`src/rtl/detector_nota_tempo.sv`:
```
// rtl/detector_nota_tempo.sv - piano key debounce, note lock, tick-duration measure and result compare
//
// Purpose: debounces the raw key lines, locks onto the lowest pressed key,
// counts metronome ticks while it is held and, once the release is debounced,
// compares note and duration against the values supplied by song memory.
//
// Optional feature macro: DETECTOR_MULTITECLA_ERRO_EN (sticky extra-key flag
// that forces nota_correta to 0 at evaluation).
//
// Ports:
//   clock, reset        clock and synchronous active-high reset
//   botoes              raw key lines, active high
//   tick_metro          one-cycle metronome subdivision pulse
//   nota_esperada       expected note code (0 = rest)
//   duracao_esperada    expected hold length in ticks
//   limpa               clears the latched comparison flags
//   nota_feita          high while a debounced key is held
//   nota_tocada         locked key code, 0 when none
//   duracao_medida      ticks counted during the current or last press
//   resultado_valido    one-cycle pulse when a comparison completes
//   nota_correta        latched note comparison
//   tempo_correto       latched duration comparison
//   db_estado           current FSM state
module detector_nota_tempo #(
    parameter int NUM_TECLAS = 12,
    parameter int DEB_CICLOS = 8,
    parameter int DUR_W      = 6,
    parameter int TOL        = 1
) (
    input  logic                  clock,
    input  logic                  reset,
    input  logic [NUM_TECLAS-1:0] botoes,
    input  logic                  tick_metro,
    input  logic [3:0]            nota_esperada,
    input  logic [DUR_W-1:0]      duracao_esperada,
    input  logic                  limpa,
    output logic                  nota_feita,
    output logic [3:0]            nota_tocada,
    output logic [DUR_W-1:0]      duracao_medida,
    output logic                  resultado_valido,
    output logic                  nota_correta,
    output logic                  tempo_correto,
    output logic [2:0]            db_estado
);

    localparam int CW = (DEB_CICLOS < 2) ? 1 : $clog2(DEB_CICLOS);

    typedef enum logic [2:0] {
        OCIOSO       = 3'd0,
        FILTRA_PRESS = 3'd1,
        PRESSIONADA  = 3'd2,
        FILTRA_SOLTA = 3'd3,
        AVALIA       = 3'd4
    } estado_t;

    estado_t          estado_q;
    logic [CW-1:0]    deb_q;
    logic [3:0]       cand_q;
    logic [3:0]       nota_tocada_q;
    logic [DUR_W-1:0] dur_q;
    logic             nota_feita_q;
    logic             valido_q;
    logic             nota_ok_q;
    logic             tempo_ok_q;

    // Lowest asserted index wins; code is index+1, 0 when no key is high.
    function automatic logic [3:0] codigo_menor(input logic [NUM_TECLAS-1:0] b);
        logic [3:0] r;
        r = 4'd0;
        for (int i = NUM_TECLAS - 1; i >= 0; i--) begin
            if (b[i]) r = 4'(i + 1);
        end
        return r;
    endfunction

    function automatic logic tecla_ativa(input logic [NUM_TECLAS-1:0] b, input logic [3:0] c);
        logic r;
        r = 1'b0;
        for (int i = 0; i < NUM_TECLAS; i++) begin
            if (c == 4'(i + 1)) r = b[i];
        end
        return r;
    endfunction

    logic [3:0]       cand_d;
    logic             tecla_cand;
    logic             tecla_trav;
    logic             deb_fim;
    logic [DUR_W-1:0] dur_d;
    logic [DUR_W:0]   med_x;
    logic [DUR_W:0]   esp_x;
    logic [DUR_W:0]   dif_x;
    logic             tempo_ok_d;
    logic             nota_ok_d;

    assign cand_d     = codigo_menor(botoes);
    assign tecla_cand = tecla_ativa(botoes, cand_q);
    assign tecla_trav = tecla_ativa(botoes, nota_tocada_q);
    assign deb_fim    = (deb_q == CW'(DEB_CICLOS - 1));
    // Saturating tick count: sticks at all-ones instead of wrapping.
    assign dur_d      = (dur_q == {DUR_W{1'b1}}) ? dur_q : dur_q + 1'b1;

    // Absolute difference in one extra bit so it never wraps.
    assign med_x      = {1'b0, dur_q};
    assign esp_x      = {1'b0, duracao_esperada};
    assign dif_x      = (med_x >= esp_x) ? (med_x - esp_x) : (esp_x - med_x);
    assign tempo_ok_d = (dif_x <= (DUR_W + 1)'(TOL));

`ifdef DETECTOR_MULTITECLA_ERRO_EN
    function automatic logic [NUM_TECLAS-1:0] mascara(input logic [3:0] c);
        logic [NUM_TECLAS-1:0] r;
        r = '0;
        for (int i = 0; i < NUM_TECLAS; i++) begin
            if (c == 4'(i + 1)) r[i] = 1'b1;
        end
        return r;
    endfunction

    logic [CW-1:0] mt_cnt_q;
    logic          multi_q;
    logic          outras;
    logic          mt_fim;

    assign outras    = |(botoes & ~mascara(nota_tocada_q));
    assign mt_fim    = (mt_cnt_q == CW'(DEB_CICLOS - 1));
    assign nota_ok_d = (nota_tocada_q == nota_esperada) && !multi_q;
`else
    assign nota_ok_d = (nota_tocada_q == nota_esperada);
`endif

    always_ff @(posedge clock) begin
        if (reset) begin
            estado_q      <= OCIOSO;
            deb_q         <= '0;
            cand_q        <= 4'd0;
            nota_tocada_q <= 4'd0;
            dur_q         <= '0;
            nota_feita_q  <= 1'b0;
            valido_q      <= 1'b0;
            nota_ok_q     <= 1'b0;
            tempo_ok_q    <= 1'b0;
`ifdef DETECTOR_MULTITECLA_ERRO_EN
            mt_cnt_q      <= '0;
            multi_q       <= 1'b0;
`endif
        end else begin
            valido_q <= 1'b0;
            // AVALIA below overrides this when both happen together.
            if (limpa) begin
                nota_ok_q  <= 1'b0;
                tempo_ok_q <= 1'b0;
            end
            case (estado_q)
                OCIOSO: begin
                    if (|botoes) begin
                        cand_q   <= cand_d;
                        deb_q    <= '0;
                        estado_q <= FILTRA_PRESS;
                    end
                end
                FILTRA_PRESS: begin
                    if (!tecla_cand) begin
                        estado_q <= OCIOSO;
                    end else if (deb_fim) begin
                        nota_tocada_q <= cand_q;
                        dur_q         <= '0;
                        nota_feita_q  <= 1'b1;
                        estado_q      <= PRESSIONADA;
                    end else begin
                        deb_q <= deb_q + 1'b1;
                    end
                end
                PRESSIONADA: begin
                    if (tick_metro) dur_q <= dur_d;
                    if (!tecla_trav) begin
                        deb_q    <= '0;
                        estado_q <= FILTRA_SOLTA;
                    end
                end
                FILTRA_SOLTA: begin
                    if (tick_metro) dur_q <= dur_d;
                    if (tecla_trav) begin
                        estado_q <= PRESSIONADA;
                    end else if (deb_fim) begin
                        nota_feita_q <= 1'b0;
                        estado_q     <= AVALIA;
                    end else begin
                        deb_q <= deb_q + 1'b1;
                    end
                end
                AVALIA: begin
                    nota_ok_q     <= nota_ok_d;
                    tempo_ok_q    <= tempo_ok_d;
                    valido_q      <= 1'b1;
                    nota_tocada_q <= 4'd0;
                    estado_q      <= OCIOSO;
                end
                default: estado_q <= OCIOSO;
            endcase
`ifdef DETECTOR_MULTITECLA_ERRO_EN
            // Any non-locked key held long enough during the hold marks the press as dirty.
            if (estado_q == PRESSIONADA || estado_q == FILTRA_SOLTA) begin
                if (outras) begin
                    if (mt_fim) multi_q <= 1'b1;
                    else        mt_cnt_q <= mt_cnt_q + 1'b1;
                end else begin
                    mt_cnt_q <= '0;
                end
            end else if (estado_q == AVALIA) begin
                multi_q  <= 1'b0;
                mt_cnt_q <= '0;
            end
`endif
        end
    end

    assign nota_feita       = nota_feita_q;
    assign nota_tocada      = nota_tocada_q;
    assign duracao_medida   = dur_q;
    assign resultado_valido = valido_q;
    assign nota_correta     = nota_ok_q;
    assign tempo_correto    = tempo_ok_q;
    assign db_estado        = estado_q;

endmodule
```
`config.mk`:
```
export PLATFORM = asap7
export DESIGN_NAME = detector_nota_tempo
export DESIGN_NICKNAME = d
export VERILOG_FILES = /design/src/rtl/detector_nota_tempo.sv
export SDC_FILE = /design/constraint.sdc
export NUM_CORES = 1
export LEC_CHECK = 0
export BUFFER_PORTS_ARGS = -buffer_cell BUFx2_ASAP7_75t_R
export CELL_PAD_IN_SITES_DETAIL_PLACEMENT = 0
export CELL_PAD_IN_SITES_GLOBAL_PLACEMENT = 1
export CORE_MARGIN = 1
export CORE_UTILIZATION = 44
export CORNER = TC
export DETAILED_ROUTE_END_ITERATION = 10
export GPL_ROUTABILITY_DRIVEN = 0
export PLACE_DENSITY = 0.9
export SYNTH_ARGS = -nofsm -noshare
export SYNTH_HDL_FRONTEND = slang
export SYNTH_SLANG_ARGS = --single-unit
```
`constraint.sdc`:
```
# times in ps, capacitances in fF
create_clock -name clock -period 422 [get_ports clock]
set_input_delay 42.2 -clock clock [delete_from_list [all_inputs] [get_ports clock]]
set_output_delay 42.2 -clock clock [all_outputs]
set_load 0.5 [all_outputs]
```
==> impl_metrics.toml, run 1 <==
[final_layout]
final_cell_mix = "45 x BUFx2, 37 x INVx1, 24 x DFFHQNx1"
postLayoutCoreUtil = 0.507
final_nets = 340
drive_gt1_frac = 0.396
num_antenna_cells = 0
syn_to_final_growth_pct = 12.4
final_common_cell = "BUFx2"

[clock_network]
holdBufCountCts = 0
numCtsBuffers = 3
cts_tree = "built"
cts_root_buf = "BUFx2"
clk_pin_slew_ps = 46
clk-insertion-delay-late_ps = 52
htreeDepth = 1
cts_buffer_depth = 2
cts_resized = 0
clock_sinks = 24
cts_setup_buffers = 0

[yosys]
synth_top_area_cell = "DFFHQNx1"
synth-async-reset-ratio = 0
yosys_register_bits = 24
synth_area_um2 = 32.0
synthCells = 279
ys.flop_type = "DFFHQNx1"
synth_cell_types = 38
syn_area_per_cell_um2 = 0.115
yosys-top-cells-area = "DFFHQNx1 22%, NOR2x1 5.7%, AO21x1 5.5%, NAND2x1 5.2%, OA21x2 5.1%"
syn-num-nets = 305
synth-seq-area-share = 0.219
yosysWarningCount = 1
synth_top_area_share = 0.219

[worst_setup_path]
cp_data_arrival_time_ps = 400
crit_path_start_kind = "flip-flop"
required_ps = 462
reg2reg_slack_ps = 62
crit_fanout = 13
crit_start = "nota_tocada[1]$_SDFFE_PP0P_"
r2r_cells = 8
critPathKind = "reg -> reg"
regToRegEndpoint = "deb_q[2]$_SDFFE_PP0P_"
r2r_start = "nota_tocada[1]$_SDFFE_PP0P_"
endpoint_kind = "flip-flop"

[timing]
period_minus_slack_ps = 360
final_max_slew_viol_count = 0
rsz0062_at_grt = "no"
slew_headroom = 0.674
setup_viol = 0
final.setup.tns_ps = 0
tightest_slew_ps = 104
max_freq_ghz = 2.78
fin_skew_ps = 5.92
finalHoldViolCount = 0
fin_crit_sh = 0.853

[floorplanning]
die-area_um2 = 111
chipWidth_um = 10.5
io_pins = 43
initial_utilization = 0.451
rows = 31
core-area_um2 = 71.0
die_h_um = 10.5

[min_path]
hold_class = "in -> reg"
holdPathStages = 3
holdPathEnd = "nota_correta$_SDFFE_PP0P_"
hold_start = "limpa"

[power_and_ir_drop]
p_per_area_nw_per_um2 = 4890
ir_drop_mv = 1.83
total_leakage_power_uw = 0.0317

[drt]
wl_m2_um = 232
m4_length_um = 40
detailroute.wirelength.m3_um = 314
drc = 0
drtIter0Drc = 59
vias = 2473
wl_per_cell_um = 1.62
totalWireLength_um = 606
ant_nets = 0
vias_per_cell = 6.59
top_layer_used = "M5"
dr.pass1.iters = 4

[status]
outcome = "finished, final reports clean"

[global_routing]
grt_usage = 0.0686
grt_max_degree = 15
grt_pass1_wl_um = 1010
grt_pass1_vias = 2400
grt_overflow = 0

[placed_design]
port-buffer-count = 42
dp_hpwl_um = 501

[job]
cap_violations = 0
-- power breakdown --
part | switching (µW) | total (µW) | leakage (µW) | internal [µW]
clock network | 22.1 | 30.5 | 0.000281 | 8.44
logic | 34.8 | 66.4 | 0.0262 | 31.6
registers | 6.26 | 79.2 | 0.00529 | 72.9
-- synth_stat cells (2+ instances only) --
master / number
OR5x1: 3
BUFx6f: 3
AO221x1: 3
OR3x1: 10
BUFx3: 4
AOI211x1: 8
OA211x2: 13
OAI21x1: 8
OR4x1: 4
NAND2x1: 19
AND5x1: 2
OA21x2: 16
AO211x2: 3
INVx1: 37
XOR2x2: 5
AND4x1: 2
AND3x1: 16
AOI21x1: 7
NOR2x1: 21
BUFx2: 5
XNOR2x2: 6
DFFHQNx1: 24
AO32x1: 3
AO21x1: 20
AND2x2: 18
INVx2: 2
OR2x2: 4
MAJx2: 3
-- area by class of cell --
cell class | count | area (µm²)
clock inverter | 1 | 0.0729
clock buffer | 3 | 0.219
fill | 418 | 35.0
sequential | 24 | 7.00
timing repair buffer | 43 | 3.15
inverter | 39 | 1.74
tap | 62 | 1.81
multi-input combinational | 203 | 22.0
-- registers in the layout, summed over array words and instances, names as in the netlist --
signal	flops
tempo_correto	1
resultado_valido	1
cand_q	4
deb_q	3
nota_correta	1
nota_feita	1
duracao_medida	6
db_estado	3
nota_tocada	4
-- critical path, stage by stage, from the launching register on --
cell	delay, ps
DFFHQNx1	99
AND2x2	42
AO21x1	21
AO221x1	29
AO32x1	38
NOR2x1	19
AO21x2	31
AND5x1	45
AO211x2	24
-- stage by stage --
stage	std cells	worst slack, ps	total power, µW	cell area, µm²	hold slack, ps
2_1_floorplan	279	107	136	32.0	54.6
4_1_cts	375	62.1	177	36.0	9.32
3_5_place_dp	371	68.8	149	35.7	65.7
6_report	375	61.9	176	36.0	10.5
3_3_place_gp	371	71.6	148	35.7	65.3
5_1_grt	375	53.1	182	36.0	8.54
-- logic make-up after synthesis --
family | share of synthesized area
AO/OA/AOI/OAI | 0.324
XOR/XNOR | 0.0606
AND/OR/NAND/NOR | 0.286
adder cells (fa/ha/maj) | 0.0168
buffers and inverters | 0.0938
flip-flops | 0.219
-- per-layer routing --
metal / global-route usage / vias to the layer above
M5: 0.0157 / 0
M7: 0 / -
M4: 0.0195 / 23
M3: 0.150 / 107
M2: 0.144 / 1310
M6: 0 / 0
M1: - / 1033
-- worst max path at each step --
stage | endpoint | slack, ps | cells after the start
after floorplan | tempo_correto$_SDFFE_PP0P_ | 107 | 9
after global placement | deb_q[2]$_SDFFE_PP0P_ | 72 | 8
after detailed placement | deb_q[2]$_SDFFE_PP0P_ | 69 | 8
after CTS | deb_q[2]$_SDFFE_PP0P_ | 62 | 8
after global routing | deb_q[2]$_SDFFE_PP0P_ | 53 | 8
final | deb_q[2]$_SDFFE_PP0P_ | 62 | 8
(Power assumes the default switching activity.)
==> run 2, diff against run 1 <==
Settings changed: PLACE_DENSITY 0.9 to not set, PLACE_DENSITY_LB_ADDON set to 0.25.
==> run 2 against run 1 <==
Net effect: design area about the same; fmax up 0.84%; routed wire length up 4.8%; combinational power about the same; largest power group unchanged; non-clock buffer count up 1; critical path type unchanged; critical endpoint unchanged; total power down 1.5%.
==> impl_metrics.toml, run 2 (synthesis results as in run 1) <==
[status]
outcome = "finished, final reports clean"

[drt]
ant_nets = 0
dr.pass1.iters = 4
wl_per_cell_um = 1.69
drc = 0
drtIter0Drc = 83
totalWireLength_um = 635
vias_per_cell = 6.74
vias = 2527

[floorplanning]
chipWidth_um = 10.5
die-area_um2 = 111
die_h_um = 10.5
initial_utilization = 0.451
core-area_um2 = 71.0
io_pins = 43
rows = 31

[clock_network]
cts_setup_buffers = 0
htreeDepth = 1
clk-insertion-delay-late_ps = 50
holdBufCountCts = 0
clk_pin_slew_ps = 41
clock_sinks = 24
cts_buffer_depth = 2
cts_root_buf = "BUFx2"
cts_tree = "built"
cts_resized = 0
numCtsBuffers = 3

[timing]
hold_ws_ps = 12.0
finalHoldViolCount = 0
slew_headroom = 0.678
setup_viol = 0
fin_skew_ps = 4.98
fin_crit_sh = 0.846
period_minus_slack_ps = 357
tightest_slew_ps = 103
max_freq_ghz = 2.80
final_max_slew_viol_count = 0
setup_ws_ps = 64.9
rsz0062_at_grt = "no"
final.setup.tns_ps = 0

[power_and_ir_drop]
total_leakage_power_uw = 0.0319
power.share.clock = 0.159
p_comb_frac = 0.384
p_per_area_nw_per_um2 = 4820
power_switching_uw = 61.5
switching_share = 0.354
p_total_uw = 174
internal_power_uw = 112
pwr-share-seq = 0.457
ir_drop_mv = 1.38

[global_routing]
grt_usage = 0.0702
grt_max_degree = 15
grt_pass1_wl_um = 1030
grt_overflow = 0
grt_pass1_vias = 2281

[final_layout]
largest_reg_flops = 6
syn_to_final_growth_pct = 12.5
num_antenna_cells = 0
drive_gt1_frac = 0.396
final_cell_mix = "45 x BUFx2, 37 x INVx1, 24 x DFFHQNx1"
final_common_cell = "BUFx2"
postLayoutCoreUtil = 0.507
final_nets = 341

[worst_setup_path]
critPathKind = "reg -> reg"
cp_data_arrival_time_ps = 397
endpoint_kind = "flip-flop"
required_ps = 462
crit_path_start_kind = "flip-flop"
crit_fanout = 13

[placed_design]
dp_hpwl_um = 515
port-buffer-count = 42
preCtsSetupSlack_ps = 68.2

[min_path]
hold_class = "in -> reg"

[job]
cap_violations = 0
[run 2: cell count changes in the layout (fill, tap and decap cells not counted), sizes merged]
cell / previous run / this run
BUF: 46 / 47
INV: 40 / 39
[run 2: path summary, 6_finish.rpt]
path	from	to	slack (ps)	cells after the start
min	limpa	nota_correta$_SDFFE_PP0P_	12	3
min reg2reg	nota_feita$_SDFFE_PP0P_	nota_feita$_SDFFE_PP0P_	65	2
max reg2reg	nota_tocada[1]$_SDFFE_PP0P_	deb_q[2]$_SDFFE_PP0P_	65	8
max	nota_tocada[1]$_SDFFE_PP0P_	deb_q[2]$_SDFFE_PP0P_	65	8
[run 2: metrics by stage]
stage / cells / instance area (µm²)
detailed placement: 372 / 35.8
global placement: 372 / 35.8
CTS: 375 / 36.0
floorplan: 279 / 32.0
finish: 375 / 36.0
global route: 375 / 36.0
[run 2: layout make-up]
class,count,area [µm²]
tap,62,1.81
fill,391,34.9
inverter,39,1.74
clock buffer,3,0.219
multi-input combinational,203,22.0
timing repair buffer,44,3.24
sequential,24,7.00
[run 2: power by group through the flow]
stage / registers [µW] / logic, µW / clock network, µW
global route: 79.7 / 69.8 / 29.9
floorplan: 79.8 / 56.6 / 0
detailed placement: 82.4 / 66.5 / 0
finish: 79.3 / 66.7 / 27.5
global placement: 82.5 / 66.3 / 0
CTS: 79.3 / 66.7 / 28.2
[run 2: layer usage]
layer | GRT usage | vias to the layer above | part of all wire | routed length [µm]
M7 | 0 | - | 0 | 0
M5 | 0.0176 | 0 | 0.031 | 20
M6 | 0 | 0 | 0 | 0
M1 | - | 1035 | - | -
M2 | 0.181 | 1343 | 0.46 | 291
M4 | 0.0213 | 18 | 0.080 | 51
M3 | 0.123 | 131 | 0.43 | 272
[run 2: worst max-delay path, stage by stage (launching register included)]
cell      delay [ps]
DFFHQNx1          97
AND2x2            41
AO21x1            21
AO221x1           29
AO32x1            38
NOR2x1            19
AO21x2            31
AND5x1            45
AO211x2           24
==> run 3, diff against run 2 <==
Clock period 422 ps to 350 ps, I/O delays scaled along.
==> run 3 against run 2 <==
Net effect: hold slack better by 3.8 ps; critical path type unchanged; critical path depth increased by 1; highest routed layer unchanged; count of clock-buffer cells in the layout did not move; non-clock buffer count is 11 higher.
==> impl_metrics.toml, run 3 (synthesis results as in run 1) <==
[min_path]
hold_class = "in -> reg"

[clock_network]
clock_sinks = 24
numCtsBuffers = 3
clk_pin_slew_ps = 45
htreeDepth = 1
cts_root_buf = "BUFx2"
cts_buffer_depth = 2
cts_resized = 0
clk-insertion-delay-late_ps = 51
cts_tree = "built"
cts_setup_buffers = 0

[final_layout]
final_cell_mix = "46 x BUFx2, 37 x INVx1, 24 x DFFHQNx1"
final_cell_area_um2 = 37.0
fin_cells = 387
drive_gt1_frac = 0.418
final_nets = 352
final_common_cell = "BUFx2"
largest_reg_flops = 6
nFillCells = 424
num_antenna_cells = 0
syn_to_final_growth_pct = 15.7

[timing]
max_freq_ghz = 2.98
fin_skew_ps = 4.89
setup_ws_ps = 14.8
rsz0062_at_grt = "no"
setup_viol = 0
finalHoldViolCount = 0
slew_headroom = 0.771
final.setup.tns_ps = 0
period_minus_slack_ps = 335
fin_crit_sh = 0.958
tightest_slew_ps = 73.3
final_max_slew_viol_count = 0

[placed_design]
preCtsSetupSlack_ps = 18.2
port-buffer-count = 42
placed_cell_area_um2 = 36.7
dp_cells = 382
dp_hpwl_um = 520

[power_and_ir_drop]
ir_drop_mv = 1.60
p_total_uw = 215
p_per_area_nw_per_um2 = 5810
total_leakage_power_uw = 0.0338

[global_routing]
grt_pass1_vias = 2420
grt_pass1_wl_um = 1060
grt_max_degree = 15
grt_overflow = 0
grt_usage = 0.0718

[worst_setup_path]
cp_data_arrival_time_ps = 380
critPathKind = "reg -> reg"
endpoint_kind = "flip-flop"
crit_fanout = 7
required_ps = 395
crit_path_start_kind = "flip-flop"

[drt]
drc = 0
ant_nets = 0
drtIter0Drc = 60
vias_per_cell = 6.65
dr.pass1.iters = 4
totalWireLength_um = 634
wl_per_cell_um = 1.64
vias = 2574

[floorplanning]
initial_utilization = 0.451
io_pins = 43
die-area_um2 = 111
chipWidth_um = 10.5
die_h_um = 10.5
rows = 31
core-area_um2 = 71.0

[job]
cap_violations = 0

[status]
outcome = "finished, final reports clean"
==> run 3: cell count changes in the layout (fill, tap and decap cells not counted), sizes merged <==
cell,change
INV,+1
BUF,+11
==> run 3: final timing paths <==
| kind | start | end | slack, ps | cells past startpoint |
|---|---|---|---|---|
| hold / removal | tick_metro | duracao_medida[4]$_SDFFE_PP0P_ | 16 | 4 |
| setup reg to reg | nota_tocada[1]$_SDFFE_PP0P_ | deb_q[2]$_SDFFE_PP0P_ | 15 | 9 |
| hold reg to reg | nota_feita$_SDFFE_PP0P_ | nota_feita$_SDFFE_PP0P_ | 65 | 2 |
| setup / recovery | nota_tocada[1]$_SDFFE_PP0P_ | deb_q[2]$_SDFFE_PP0P_ | 15 | 9 |
==> run 3: per-stage QoR <==
step,hold slack (ps),utilization
detailed placement,65.5,0.517
finish,15.8,0.522
floorplan,47.4,-
global placement,65.7,0.517
CTS,1.28,0.521
global route,14.1,0.522
==> run 3: power breakdown <==
| part | switching, µW | internal (µW) | leakage [µW] |
|---|---|---|---|
| registers | 6.54 | 87.9 | 0.00529 |
| logic | 43.5 | 40.2 | 0.0283 |
| clock network | 26.9 | 10.2 | 0.000281 |
| total | 76.9 | 138 | 0.0338 |
==> run 3: repair_timing <==
action,CTS,global route
hold buffers,0,1
setup endpoints to repair,0,0
endpoints found under the hold margin,0,1
==> run 3: critical path, cell delays in order, from the launching register on <==
cell and delay (ps):
DFFHQNx1 73, BUFx3 33, NAND2x1 11, OA211x2 36, OAI21x1 12, AO32x1 37
NOR2x1 19, AO21x2 40, AOI22x1 30, AO211x2 37
==> run 3: cell type report <==
type | instances | area, µm² | area share
Clock buffer | 3 | 0.219 | 0.00591
Clock inverter | 1 | 0.0729 | 0.00197
Inverter | 39 | 1.74 | 0.0469
Multi-Input combinational cell | 203 | 22.0 | 0.594
Sequential cell | 24 | 7.00 | 0.189
Tap cell | 62 | 1.81 | 0.0488
Timing Repair Buffer | 55 | 4.18 | 0.113
==> run 3: per-layer routing <==
layer / global-route usage / routed length [µm]
M7: 0 / 0
M6: 0 / 0
M5: 0.0187 / 18
M4: 0.0217 / 59
M3: 0.127 / 270
M2: 0.183 / 286
